**src/rtl/mem_arbiter_if.sv**
```systemverilog
// Bus bundle between the request unit / datapath, the arbiter and the RAM.
// slave  : the arbiter's view (takes requests and RAM responses, drives hits and RAM controls)
// master : the environment's view (drives requests and RAM responses)
interface mem_arbiter_if;
  // request unit / datapath side
  logic        iREN;
  logic        dREN;
  logic        dWEN;
  logic [31:0] iaddr;
  logic [31:0] daddr;
  logic [31:0] dstore;
  logic        ihit;
  logic        dhit;
  logic [31:0] iload;
  logic [31:0] dload;
  // RAM side
  logic        ramREN;
  logic        ramWEN;
  logic [31:0] ramaddr;
  logic [31:0] ramstore;
  logic [31:0] ramload;
  logic        ram_ready;
  // status
  logic        mem_err;

  modport slave (
    input  iREN, dREN, dWEN, iaddr, daddr, dstore, ramload, ram_ready,
    output ihit, dhit, iload, dload, ramREN, ramWEN, ramaddr, ramstore, mem_err
  );

  modport master (
    output iREN, dREN, dWEN, iaddr, daddr, dstore, ramload, ram_ready,
    input  ihit, dhit, iload, dload, ramREN, ramWEN, ramaddr, ramstore, mem_err
  );
endinterface

```
**src/rtl/mem_arbiter.sv**
```systemverilog
// mem_arbiter: arbitrates instruction fetch and data accesses onto one
// single-ported RAM, one access in flight at a time. Data wins over fetch.
// Optional feature: define MEMARB_TIMEOUT_EN to abort accesses that wait
// TIMEOUT_CYCLES for ram_ready and raise the sticky mem_err flag.
module mem_arbiter #(
  parameter int TIMEOUT_CYCLES = 255,
  parameter int CNT_W          = 8
) (
  input logic          CLK,
  input logic          nRST,
  mem_arbiter_if.slave bus
);

  typedef enum logic [1:0] {IDLE, DACC, IACC} state_t;

  state_t      r_state;
  state_t      w_next;
  logic [31:0] r_addr;
  logic [31:0] r_store;
  logic        r_wr;
  logic        r_mem_err;
  logic        w_timeout;
  logic        w_d_req;

  logic        w_ihit;
  logic        w_dhit;
  logic [31:0] w_iload;
  logic [31:0] w_dload;
  logic        w_ramREN;
  logic        w_ramWEN;
  logic [31:0] w_ramaddr;
  logic [31:0] w_ramstore;

  assign w_d_req = bus.dREN | bus.dWEN;

`ifdef MEMARB_TIMEOUT_EN
  logic [CNT_W-1:0] r_wait_cnt;

  // A stalled access gives up once it has waited TIMEOUT_CYCLES for the RAM.
  assign w_timeout = (r_state != IDLE) && !bus.ram_ready &&
                     (r_wait_cnt == CNT_W'(TIMEOUT_CYCLES));

  // Wait counter: cleared on grant, counts every unanswered access cycle.
  always_ff @(posedge CLK or negedge nRST) begin
    if (!nRST) begin
      r_wait_cnt <= '0;
    end else if (r_state == IDLE) begin
      r_wait_cnt <= '0;
    end else if (!bus.ram_ready && !w_timeout) begin
      r_wait_cnt <= r_wait_cnt + CNT_W'(1);
    end
  end

  // Sticky error flag, only cleared by reset.
  always_ff @(posedge CLK or negedge nRST) begin
    if (!nRST)          r_mem_err <= 1'b0;
    else if (w_timeout) r_mem_err <= 1'b1;
  end
`else
  logic w_unused_cfg;
  assign w_unused_cfg = ^{TIMEOUT_CYCLES, CNT_W};
  assign w_timeout    = 1'b0;
  assign r_mem_err    = 1'b0;
`endif

  // State register.
  always_ff @(posedge CLK or negedge nRST) begin
    // NOTE: sequential state uses non-blocking (<=) so every flop samples pre-edge values.
    if (!nRST) r_state <= IDLE;
    else       r_state <= w_next;
  end

  // Grant-edge latches: the RAM is driven only from these while an access is in flight.
  always_ff @(posedge CLK or negedge nRST) begin
    if (!nRST) begin
      r_addr  <= '0;
      r_store <= '0;
      r_wr    <= 1'b0;
    end else if (r_state == IDLE) begin
      if (w_d_req) begin
        r_addr  <= bus.daddr;
        r_store <= bus.dstore;
        r_wr    <= bus.dWEN;
      end else if (bus.iREN) begin
        r_addr  <= bus.iaddr;
        r_store <= '0;
        r_wr    <= 1'b0;
      end
    end
  end

  // Next-state and outputs: completion beats abort; data beats fetch in IDLE.
  always_comb begin
    // NOTE: every output gets a default first so no path leaves one unassigned (no latches).
    w_next     = r_state;
    w_ihit     = 1'b0;
    w_dhit     = 1'b0;
    w_iload    = '0;
    w_dload    = '0;
    w_ramREN   = 1'b0;
    w_ramWEN   = 1'b0;
    w_ramaddr  = '0;
    w_ramstore = '0;
    case (r_state)
      IDLE: begin
        if (w_d_req)       w_next = DACC;
        else if (bus.iREN) w_next = IACC;
      end
      DACC: begin
        w_ramREN   = !r_wr;
        w_ramWEN   = r_wr;
        w_ramaddr  = r_addr;
        w_ramstore = r_wr ? r_store : 32'h0;
        if (bus.ram_ready) begin
          w_dhit  = 1'b1;
          w_dload = bus.ramload;
          w_next  = IDLE;
        end else if (!w_d_req || w_timeout) begin
          w_next = IDLE;
        end
      end
      IACC: begin
        w_ramREN  = 1'b1;
        w_ramaddr = r_addr;
        if (bus.ram_ready) begin
          w_ihit  = 1'b1;
          w_iload = bus.ramload;
          w_next  = IDLE;
        end else if (!bus.iREN || w_timeout) begin
          w_next = IDLE;
        end
      end
      default: w_next = IDLE;
    endcase
  end

  assign bus.ihit     = w_ihit;
  assign bus.dhit     = w_dhit;
  assign bus.iload    = w_iload;
  assign bus.dload    = w_dload;
  assign bus.ramREN   = w_ramREN;
  assign bus.ramWEN   = w_ramWEN;
  assign bus.ramaddr  = w_ramaddr;
  assign bus.ramstore = w_ramstore;
  assign bus.mem_err  = r_mem_err;

endmodule

```
**src/flat_wrapper.sv**
```systemverilog
// flat-port wrapper written by rule: the top's interface ports become plain ports
module mem_arbiter_flat 
#(
  parameter int TIMEOUT_CYCLES = 255,
  parameter int CNT_W          = 8
)
  (CLK, nRST, bus_iREN, bus_dREN, bus_dWEN, bus_iaddr, bus_daddr, bus_dstore, bus_ramload, bus_ram_ready, bus_ihit, bus_dhit, bus_iload, bus_dload, bus_ramREN, bus_ramWEN, bus_ramaddr, bus_ramstore, bus_mem_err);
  mem_arbiter_if bus_i ();
  input logic CLK;
  input logic nRST;
  input wire logic [$bits(bus_i.iREN)-1:0] bus_iREN;
  input wire logic [$bits(bus_i.dREN)-1:0] bus_dREN;
  input wire logic [$bits(bus_i.dWEN)-1:0] bus_dWEN;
  input wire logic [$bits(bus_i.iaddr)-1:0] bus_iaddr;
  input wire logic [$bits(bus_i.daddr)-1:0] bus_daddr;
  input wire logic [$bits(bus_i.dstore)-1:0] bus_dstore;
  input wire logic [$bits(bus_i.ramload)-1:0] bus_ramload;
  input wire logic [$bits(bus_i.ram_ready)-1:0] bus_ram_ready;
  output wire logic [$bits(bus_i.ihit)-1:0] bus_ihit;
  output wire logic [$bits(bus_i.dhit)-1:0] bus_dhit;
  output wire logic [$bits(bus_i.iload)-1:0] bus_iload;
  output wire logic [$bits(bus_i.dload)-1:0] bus_dload;
  output wire logic [$bits(bus_i.ramREN)-1:0] bus_ramREN;
  output wire logic [$bits(bus_i.ramWEN)-1:0] bus_ramWEN;
  output wire logic [$bits(bus_i.ramaddr)-1:0] bus_ramaddr;
  output wire logic [$bits(bus_i.ramstore)-1:0] bus_ramstore;
  output wire logic [$bits(bus_i.mem_err)-1:0] bus_mem_err;
  assign bus_i.iREN = bus_iREN;
  assign bus_i.dREN = bus_dREN;
  assign bus_i.dWEN = bus_dWEN;
  assign bus_i.iaddr = bus_iaddr;
  assign bus_i.daddr = bus_daddr;
  assign bus_i.dstore = bus_dstore;
  assign bus_i.ramload = bus_ramload;
  assign bus_i.ram_ready = bus_ram_ready;
  assign bus_ihit = bus_i.ihit;
  assign bus_dhit = bus_i.dhit;
  assign bus_iload = bus_i.iload;
  assign bus_dload = bus_i.dload;
  assign bus_ramREN = bus_i.ramREN;
  assign bus_ramWEN = bus_i.ramWEN;
  assign bus_ramaddr = bus_i.ramaddr;
  assign bus_ramstore = bus_i.ramstore;
  assign bus_mem_err = bus_i.mem_err;
  mem_arbiter #(.TIMEOUT_CYCLES(TIMEOUT_CYCLES), .CNT_W(CNT_W)) u_core (.CLK(CLK), .nRST(nRST), .bus(bus_i));
endmodule
```
**config.mk**
```make
export PLATFORM = ihp-sg13g2
export DESIGN_NAME = mem_arbiter_flat
export DESIGN_NICKNAME = d
export VERILOG_FILES = /design/src/rtl/mem_arbiter_if.sv /design/src/rtl/mem_arbiter.sv /design/src/flat_wrapper.sv
export SDC_FILE = /design/constraint.sdc
export NUM_CORES = 1
export LEC_CHECK = 0
export BUFFER_PORTS_ARGS = -buffer_cell sg13g2_buf_1
export CAP_MARGIN = 40
export CORE_MARGIN = 35
export CORE_UTILIZATION = 41
export CTS_CLUSTER_DIAMETER = 200
export DETAILED_ROUTE_END_ITERATION = 6
export GPL_TIMING_DRIVEN = 1
export PLACE_DENSITY = 0.87
export RECOVER_POWER = 50
export SYNTH_ARGS = -nofsm -noshare
export SYNTH_HDL_FRONTEND = slang
export SYNTH_SLANG_ARGS = --single-unit
```
**constraint.sdc**
```tcl
create_clock -name CLK -period 0.9 [get_ports CLK]
set_input_delay 0 -clock CLK [delete_from_list [all_inputs] [get_ports CLK]]
set_output_delay 0 -clock CLK [all_outputs]
set_load 0.02 [all_outputs]
```
; ---- Yosys cells after proc, flatten, opt, wreduce, memory -nomap -nowiden
; Index checks and enable logic that the tools add are counted.
[word_totals]
out_inout_bits = 133
memories = 0
latchBits = 0
in_bits = 134
regBits = 67
mem_bits_rw = 0
wordCells = 40
rom_bits = 0
[classes]
shift = 0
n_div = 0
order_cmp = 0
bitwise_logic = 1
add_sub_neg = 0
multipliers = 0
n_eq_ne = 5
n_reduce_logical = 6
n_mux = 24
[op_table]
columns = operator, count
row1 = 32-bit 2-to-1 mux, 10
row2 = 2-bit 2-to-1 mux, 6
row3 = 1-bit 2-to-1 mux, 6
row4 = "3-bit != test, second input constant", 2
row5 = 2-bit one-hot mux with 3 select lines, 1
row6 = "3-bit by 2-bit != test with 1-bit output, second input constant", 1
row7 = 3-bit AND reduction, 1
row8 = "2-bit by 1-bit == test with 1-bit output, second input constant", 1
row9 = "2-bit == test, second input constant", 1
row10 = 2-bit logical NOT, 1
row11 = 1-bit one-hot mux with 2 select lines, 1
row12 = 2-bit AND reduction, 1
row13 = 2-bit nonzero test, 1
row14 = 2-bit OR reduction, 1
row15 = 1-bit logical NOT, 1
row16 = 1-bit bitwise OR, 1

; ---- Longest topological paths before layout
; Gate-level depths: netlist of the first run.
[logic_depth]
depth_word = 4
mapped_depth = 6

; ---- Worst setup path after synthesis of the first run
; Ideal clock, no wire load.
[synth_timing]
path_kind = flip-flop to flip-flop
from = register u_core.r_state[1]
to = register u_core.r_addr[14]
arrival_ns = 0.809
path_buffers = 3
path_slack_ns = -0.031
path_stages_with_launch = 7
cell_sequence = dfrbpq_1 nor2_2 buf_4 nor2b_2 buf_8 buf_8 mux2_1
[synth_via]
elab_chain_cells = 2
[synth_lines]
columns = element, line_no
row1 = from (decl), mem_arbiter.sv:16  ; state_t r_state;
row2 = from (signal assigned), mem_arbiter.sv:70  ; else r_state <= w_next;
row3 = 2-bit logical NOT, mem_arbiter.sv:79  ; end else if (r_state == IDLE) begin
row4 = 2-bit AND reduction (no source line), n/a
row5 = to (signal assigned), mem_arbiter.sv:81  ; r_addr <= bus.daddr;
row6 = to (signal assigned), mem_arbiter.sv:85  ; r_addr <= bus.iaddr;
row7 = to (decl), mem_arbiter.sv:18  ; logic [31:0] r_addr;
; No other way between the ends.
; A chain may end at the register's enable or synchronous reset.

; ---- Worst setup path in the final report of the first run
[layout_timing]
from = register u_core.r_state[0]
to = output port bus_ramstore[5]
[layout_via]
elab_chain_cells = 2
[layout_lines]
columns = element, line_no
row1 = 2-bit by 1-bit == test with 1-bit output, mem_arbiter.sv:104  ; case (r_state)
row2 = 32-bit 2-to-1 mux, mem_arbiter.sv:104
row3 = to (decl), flat_wrapper.sv:26  ; output wire logic [$bits(bus_i.ramstore)-1:0] bus_ramstore;
; No other way between the ends.

==> results of run 1 <==
-- critical path: cells and delay by family, from the launching register on --
family	cells	cell delay [ns]
buf+inv	3	0.30
flops	1	0.21
simple gates	3	0.47
-- power by group --
part | internal (mW) | total (mW) | switching [mW]
Clock | 1.38 | 2.35 | 0.973
Combinational | 2.46 | 4.17 | 1.71
Sequential | 4.78 | 5.09 | 0.305
-- cells by family (layout without fill, tap and decap cells) --
group | count (synthesis) | in the layout
buffers and inverters | 70 | 537
muxes | 65 | 65
other | 1 | 1
AOI/OAI and AO/OA | 35 | 35
DFF | 67 | 67
and+or+nand+nor | 173 | 173
-- layout make-up --
type                    instances  area share
repair buffers                473      0.5177
flip-flops and latches         67      0.2228
multi-input cells             273      0.2151
clock buffers                  17     0.02658
inverters                      34     0.01255
clock inverters                13    0.004799
tie cells                       1   0.0004922
-- how the worst max path moves through the flow --
stage	slack [ns]	to	depth (start not counted)
5_1_grt	-0.44	bus_ramstore[5]	6
2_1_floorplan	-0.003	u_core.r_addr[14]$_DFFE_PN0P_	6
6_report	-0.40	bus_ramstore[5]	6
4_1_cts	-0.30	bus_ramaddr[18]	6
3_3_place_gp	-0.05	bus_ramstore[7]	6
3_5_place_dp	-0.09	bus_ramstore[7]	6
-- state kept, by name, summed over array words and instances, names as in the netlist --
name and count:
u_core.r_store 32, u_core.r_addr 32, u_core.r_state 2, u_core.r_wr 1
-- layout by cell type (no fill, tap or decap), types with 2 or more instances in the layout --
cell / count
o21ai_1: 33
dlygate4sd3_1: 99
buf_1: 166
dfrbpq_2: 2
nand3_1: 32
mux2_1: 65
dfrbpq_1: 65
and2_1: 83
nor3_1: 2
buf_8: 180
buf_16: 15
and2_2: 49
nor2b_2: 3
inv_1: 47
buf_2: 29
-- routing by layer --
| layer | GRT usage | part of all wire | vias to the layer above |
|---|---|---|---|
| Metal1 | - | - | 2303 |
| Metal2 | 0.3208 | 0.52 | 2737 |
| Metal3 | 0.1532 | 0.36 | 490 |
| Metal4 | 0.01420 | 0.11 | 23 |
| Metal5 | 0 | 0.0041 | - |
-- repair_timing --
| action | 4_1_cts | 5_1_grt |
|---|---|---|
| hold endpoints to repair | 67 | 0 |
| hold buffers | 99 | 0 |
| setup buffers | 21 | 20 |
| gates resized for setup | 316 | 90 |
| setup endpoints to repair | 175 | 197 |
| pin swaps | 44 | 8 |
==> run metrics, run 1 <==
Yosys reg bits 67; Setup TNS -58.58 ns; Peak VDD IR roughly 18000 uV; pwr dens 787.6 mW/mm2; minimum hold slack approximately 0.11 ns; initial antenna violation count 0; Worst R2R End u_core.r_store[25]$_DFFE_PN0P_; CTS buffer count 17; largest family of logic cells by synthesized area simple AND/OR/NAND/NOR gates; drt via density around 6.3; crit path time final approximately 1.3 ns; IO Count between 200 and 300; Leak Pwr approximately 390 nW; DR pass1 iterations 5; Top cell by count, worst path buf_8; Antenna Nets Post-Route 0; core area around 0.017 mm2; MaxCap Viol Count 0; wire per inst between 40 and 50 um; clock sink total 67; max-fanout violation count 1; TritonCTS clock tree done; FF-to-FF Start u_core.r_state[1]$_DFFE_PN0P_; Starting Density 0.4206; Max FO, Critical Path 7; total gr overflow 0; count of different cell masters after synthesis 19; CP max stage cell dfrbpq_2; XOR/XNOR share of the synthesized area 0; period utilization 1.444; wire length on Metal4 4624 um; power consumption 11.61 mW; max-slew violation count 0; via count between 5k and 6k; violated checks fanout limit, setup timing; Die W ~200 um; # fillers around 400; worst setup margin -0.3994 ns; Area Growth Syn to Fin 107.4%; top-count cell post-synth and2_1; fmax 769.6 MHz; number of port buffers ~270; tap cells 0; share of cells above drive strength 1 0.3200; dpl cell area roughly 0.0094 mm2; diode count 0; Core Util, Final 0.8724; Post-synth top cells 132 x and2_1, 67 x dfrbpq_1, 65 x mux2_1; required time worst endpoint around 0.9 ns; Design Area, Final between 0.01 and 0.015 mm2; wl on Metal2 21510 um; endpoint class of the critical path output port; Crit Path Category reg -> out; DP Worst Slack -0.09495 ns; NumNets Final between 1k and 1.5k; first-pass GRT wire length about 51000 um; sequential fraction of the synthesis area 0.4617; main area contributors after synthesis dfrbpq_1 46%, and2_1 17%, mux2_1 17%; Mapped Area a little over 0.007 mm2; cell taking the most area after synthesis dfrbpq_1; crit path launch type register; compound-cell area share of the yosys netlist 0.04518; largest net degree at the start of global routing 17; Final Hold Viols 0; vias in the first global route 5082; slowest stage delay, CP approximately 0.21 ns; RSZ-0062 raised after global routing true; sequential cell area ~0.0033 mm2; post-synthesis simple-gate area fraction 0.2213; DP Cell Count 713; initial drt markers between 600 and 700; CP Cell Sequence nor2b_2, and2_2, buf_8, buf_8, and2_1, buf_8; Die H around 200 um; WP data arrival between 1 and 1.5 ns; syn nets roughly 550; DIE AREA roughly 0.041 mm2; ys flop type dfrbpq_1; Clock H-tree levels 4; CTS max path bufs 2; all-layer global routing usage 0.1171; residual DRC count 0; Clock Skews 0.005548 ns; Max-slew headroom 0.8653; area of the multi-input gates 0.003172 mm2; Synthesis Warnings 1; Metal3 Routed Length roughly 15000 um; worst skew pair latency between 0.3 and 0.4 ns; Avg Inst Size Synth ~17 um2; Least-Margin Pin Slew between 0.3 and 0.4 ns; Final setup viols 197; root buffer cell buf_4; mux contribution to synthesized area 0.1659; post-synth top area share 0.4617; Finished Layout Cells 878; Rows 34; worst-case reg-to-reg path depth 8; post-DP HPWL approximately 21000 um; clock-pin slew of the registers on the worst-case setup and hold paths 0.04 ns; cells after synthesis 411; Post-Route WL between 40000 and 50000 um; status finished with violations; flop-to-flop setup slack -0.30 ns; Final GP Congestion 0.6133; worst hold path class in -> async; critical path startpoint u_core.r_state[0]$_DFFE_PN0P_
No activity file was read; power rests on OpenSTA's default activity.
==> inputs of run 2 (changes only) <==
- REMOVE_ABC_BUFFERS: unset -> 1
==> run metrics, run 2 (synthesis results as in run 1) <==
post-DP HPWL 20870 um (-2.1%); Final GP Congestion 0.6419 (+4.7%); Metal3 Routed Length 13380 um (-11%); most common cell after layout, fill and taps aside buf_8; CTS buffer count 17 (unchanged); Design Area, Final 0.01435 mm2 (-2.7%); drt via density 5.671 (-10%); fmax 815.3 MHz (+5.9%); DP Cell Count 717 (+0.56%); Max FO, Critical Path 6 (-1); Starting Density 0.4206 (unchanged); RSZ-0062 raised after global routing true; TritonCTS clock tree done; minimum hold slack -0.01545 ns (-0.1269 ns); crit path launch type register; Max-slew headroom 0.9136 (+0.04834); violated checks hold timing, fanout limit, setup timing; Clock Skews 0.003878 ns (-0.001669 ns); flop-to-flop setup slack -0.17 ns (+0.13 ns); DIE AREA 0.04067 mm2 (unchanged); required time worst endpoint 0.90 ns (about the same); DR pass1 iterations 4 (-1); wl on Metal2 18680 um (-13%); CTS max path bufs 2 (unchanged); largest net degree at the start of global routing 17 (unchanged); NumNets Final 991 (-1.0%); Area Growth Syn to Fin 101.8%; Final setup viols 197 (unchanged); crit path time final 1.227 ns (-0.07286 ns); worst skew pair latency 0.33 ns (about the same); wire per inst 39.02 um (-17%); clock-pin slew of the registers on the worst-case setup and hold paths 0.03 ns (about the same); diode count 0 (unchanged); FF-to-FF Start u_core.r_state[1]$_DFFE_PN0P_; gr busiest metal Metal2; IO Count 267 (unchanged); Die H 201.7 um (unchanged); WP data arrival 1.23 ns (-0.07 ns); initial antenna violation count 0 (unchanged); Metal4 global-route usage 0.003681 (-0.01052); worst hold path class in -> async; wire length on Metal4 1816 um (-61%); initial drt markers 408 (-35%); worst-case reg-to-reg path depth 7 (-1); Peak VDD IR 10190 uV (-43%); MaxCap Viol Count 0 (unchanged); share of cells above drive strength 1 0.3041 (-0.01590); Leak Pwr 395.1 nW (+0.37%); all-layer global routing usage 0.1020 (-0.01514); most frequent cells in the layout 171 x buf_8, 168 x buf_1, 99 x dlygate4sd3_1; period utilization 1.363 (-0.08095); Crit Path Category reg -> out; endpoint class of the critical path output port; pwr dens 765.4 mW/mm2 (-2.8%); Least-Margin Pin Slew 0.2166 ns (-0.1212 ns); root buffer cell buf_4; Worst R2R End u_core.r_addr[15]$_DFFE_PN0P_; Final Hold Viols 3 (+3); vias in the first global route 4668 (-8.1%); Metal2 Usage GRT 0.2742 (-0.04660); Die W 201.7 um (unchanged); worst setup margin -0.3266 ns (+0.07286 ns); Finished Layout Cells 868 (-1.1%); Antenna Nets Post-Route 0 (unchanged); via count 4922 (-11%); Metal3 GRT Util 0.1443 (-0.008892); Post-Route WL 33870 um (-18%); residual DRC count 0 (unchanged); clock sink total 67 (unchanged); max-fanout violation count 1 (unchanged); first-pass GRT wire length 44470 um (-12%); total gr overflow 0 (unchanged); status finished with violations; tap cells 0 (unchanged); max-slew violation count 0 (unchanged); Clock H-tree levels 4 (unchanged); dpl cell area 0.009489 mm2 (+0.44%); Top Registers u_core.r_addr: 32 flops, u_core.r_store: 32 flops, u_core.r_state: 2 flops; Rows 34 (unchanged); core area 0.01690 mm2 (unchanged); number of port buffers 265 (unchanged)
[run 2: cell count changes in the layout (fill, tap and decap cells not counted)]
cell    change
and2_1      +4
and2_2      -4
buf_1       +2
buf_16      -5
buf_2       -1
buf_4       +3
buf_8       -9
or2_1       +1
or2_2       -1
[run 2: routing by layer]
| metal | vias to the layer above | share of wire |
|---|---|---|
| Metal1 | 2284 | - |
| Metal2 | 2394 | 0.55 |
| Metal3 | 244 | 0.40 |
| Metal4 | 0 | 0.054 |
| Metal5 | - | 0 |
[run 2: final cells by class]
cell class / count / area, um2
sequential: 67 / 3286
inverter: 34 / 185.1
multi-input combinational: 273 / 3163
clock buffer: 17 / 391.9
fill: 481 / 2556
tie: 1 / 7.258
clock inverter: 13 / 70.76
timing repair buffer: 463 / 7243
[run 2: through the flow]
step / util / power (mW) / hold slack (ns) / setup WS (ns) / setup TNS (ns)
after floorplan: - / 6.121 / 0.08627 / -1.104 / -73.52
after global placement: 0.5610 / 7.138 / 0.1614 / -0.07187 / -2.114
after detailed placement: 0.5614 / 7.183 / 0.1647 / -0.1738 / -5.810
after CTS: 0.8110 / 10.54 / 0.03947 / -0.3011 / -36.65
after global routing: 0.8488 / 11.33 / -0.008964 / -0.4019 / -55.09
final: 0.8488 / 10.98 / -0.01545 / -0.3266 / -42.88
[run 2: report_power, final]
| group | internal, mW | total, mW | switching, mW |
|---|---|---|---|
| logic | 2.25 | 3.71 | 1.46 |
| registers | 4.78 | 5.01 | 0.227 |
| clock network | 1.38 | 2.26 | 0.884 |
| total | 8.41 | 11.0 | 2.57 |
[run 2: worst max path at each step]
stage | start | end | slack (ns) | cells after the start
2_1_floorplan | u_core.r_state[1]$_DFFE_PN0P_ | u_core.r_addr[0]$_DFFE_PN0P_ | -1.10 | 3
3_3_place_gp | u_core.r_state[1]$_DFFE_PN0P_ | u_core.r_store[29]$_DFFE_PN0P_ | -0.07 | 5
3_5_place_dp | u_core.r_state[0]$_DFFE_PN0P_ | bus_ramstore[31] | -0.17 | 7
4_1_cts | u_core.r_state[0]$_DFFE_PN0P_ | bus_ramstore[31] | -0.30 | 7
5_1_grt | u_core.r_state[0]$_DFFE_PN0P_ | bus_ramstore[2] | -0.40 | 7
6_report | u_core.r_state[0]$_DFFE_PN0P_ | bus_ramstore[2] | -0.33 | 7
[run 2: critical path: stages, from the launching register on]
cell      delay (ns)
dfrbpq_2        0.19
nor2b_2         0.14
and2_1          0.12
buf_8           0.10
buf_2           0.09
buf_8           0.07
and2_1          0.11
buf_8           0.09
[run 2: repair_timing]
item	in CTS	in global routing
pin swaps	40	6
hold endpoints to repair	67	0
setup buffers	8	14
resized for setup	284	88
hold buffers	99	0
setup endpoints to repair	183	197
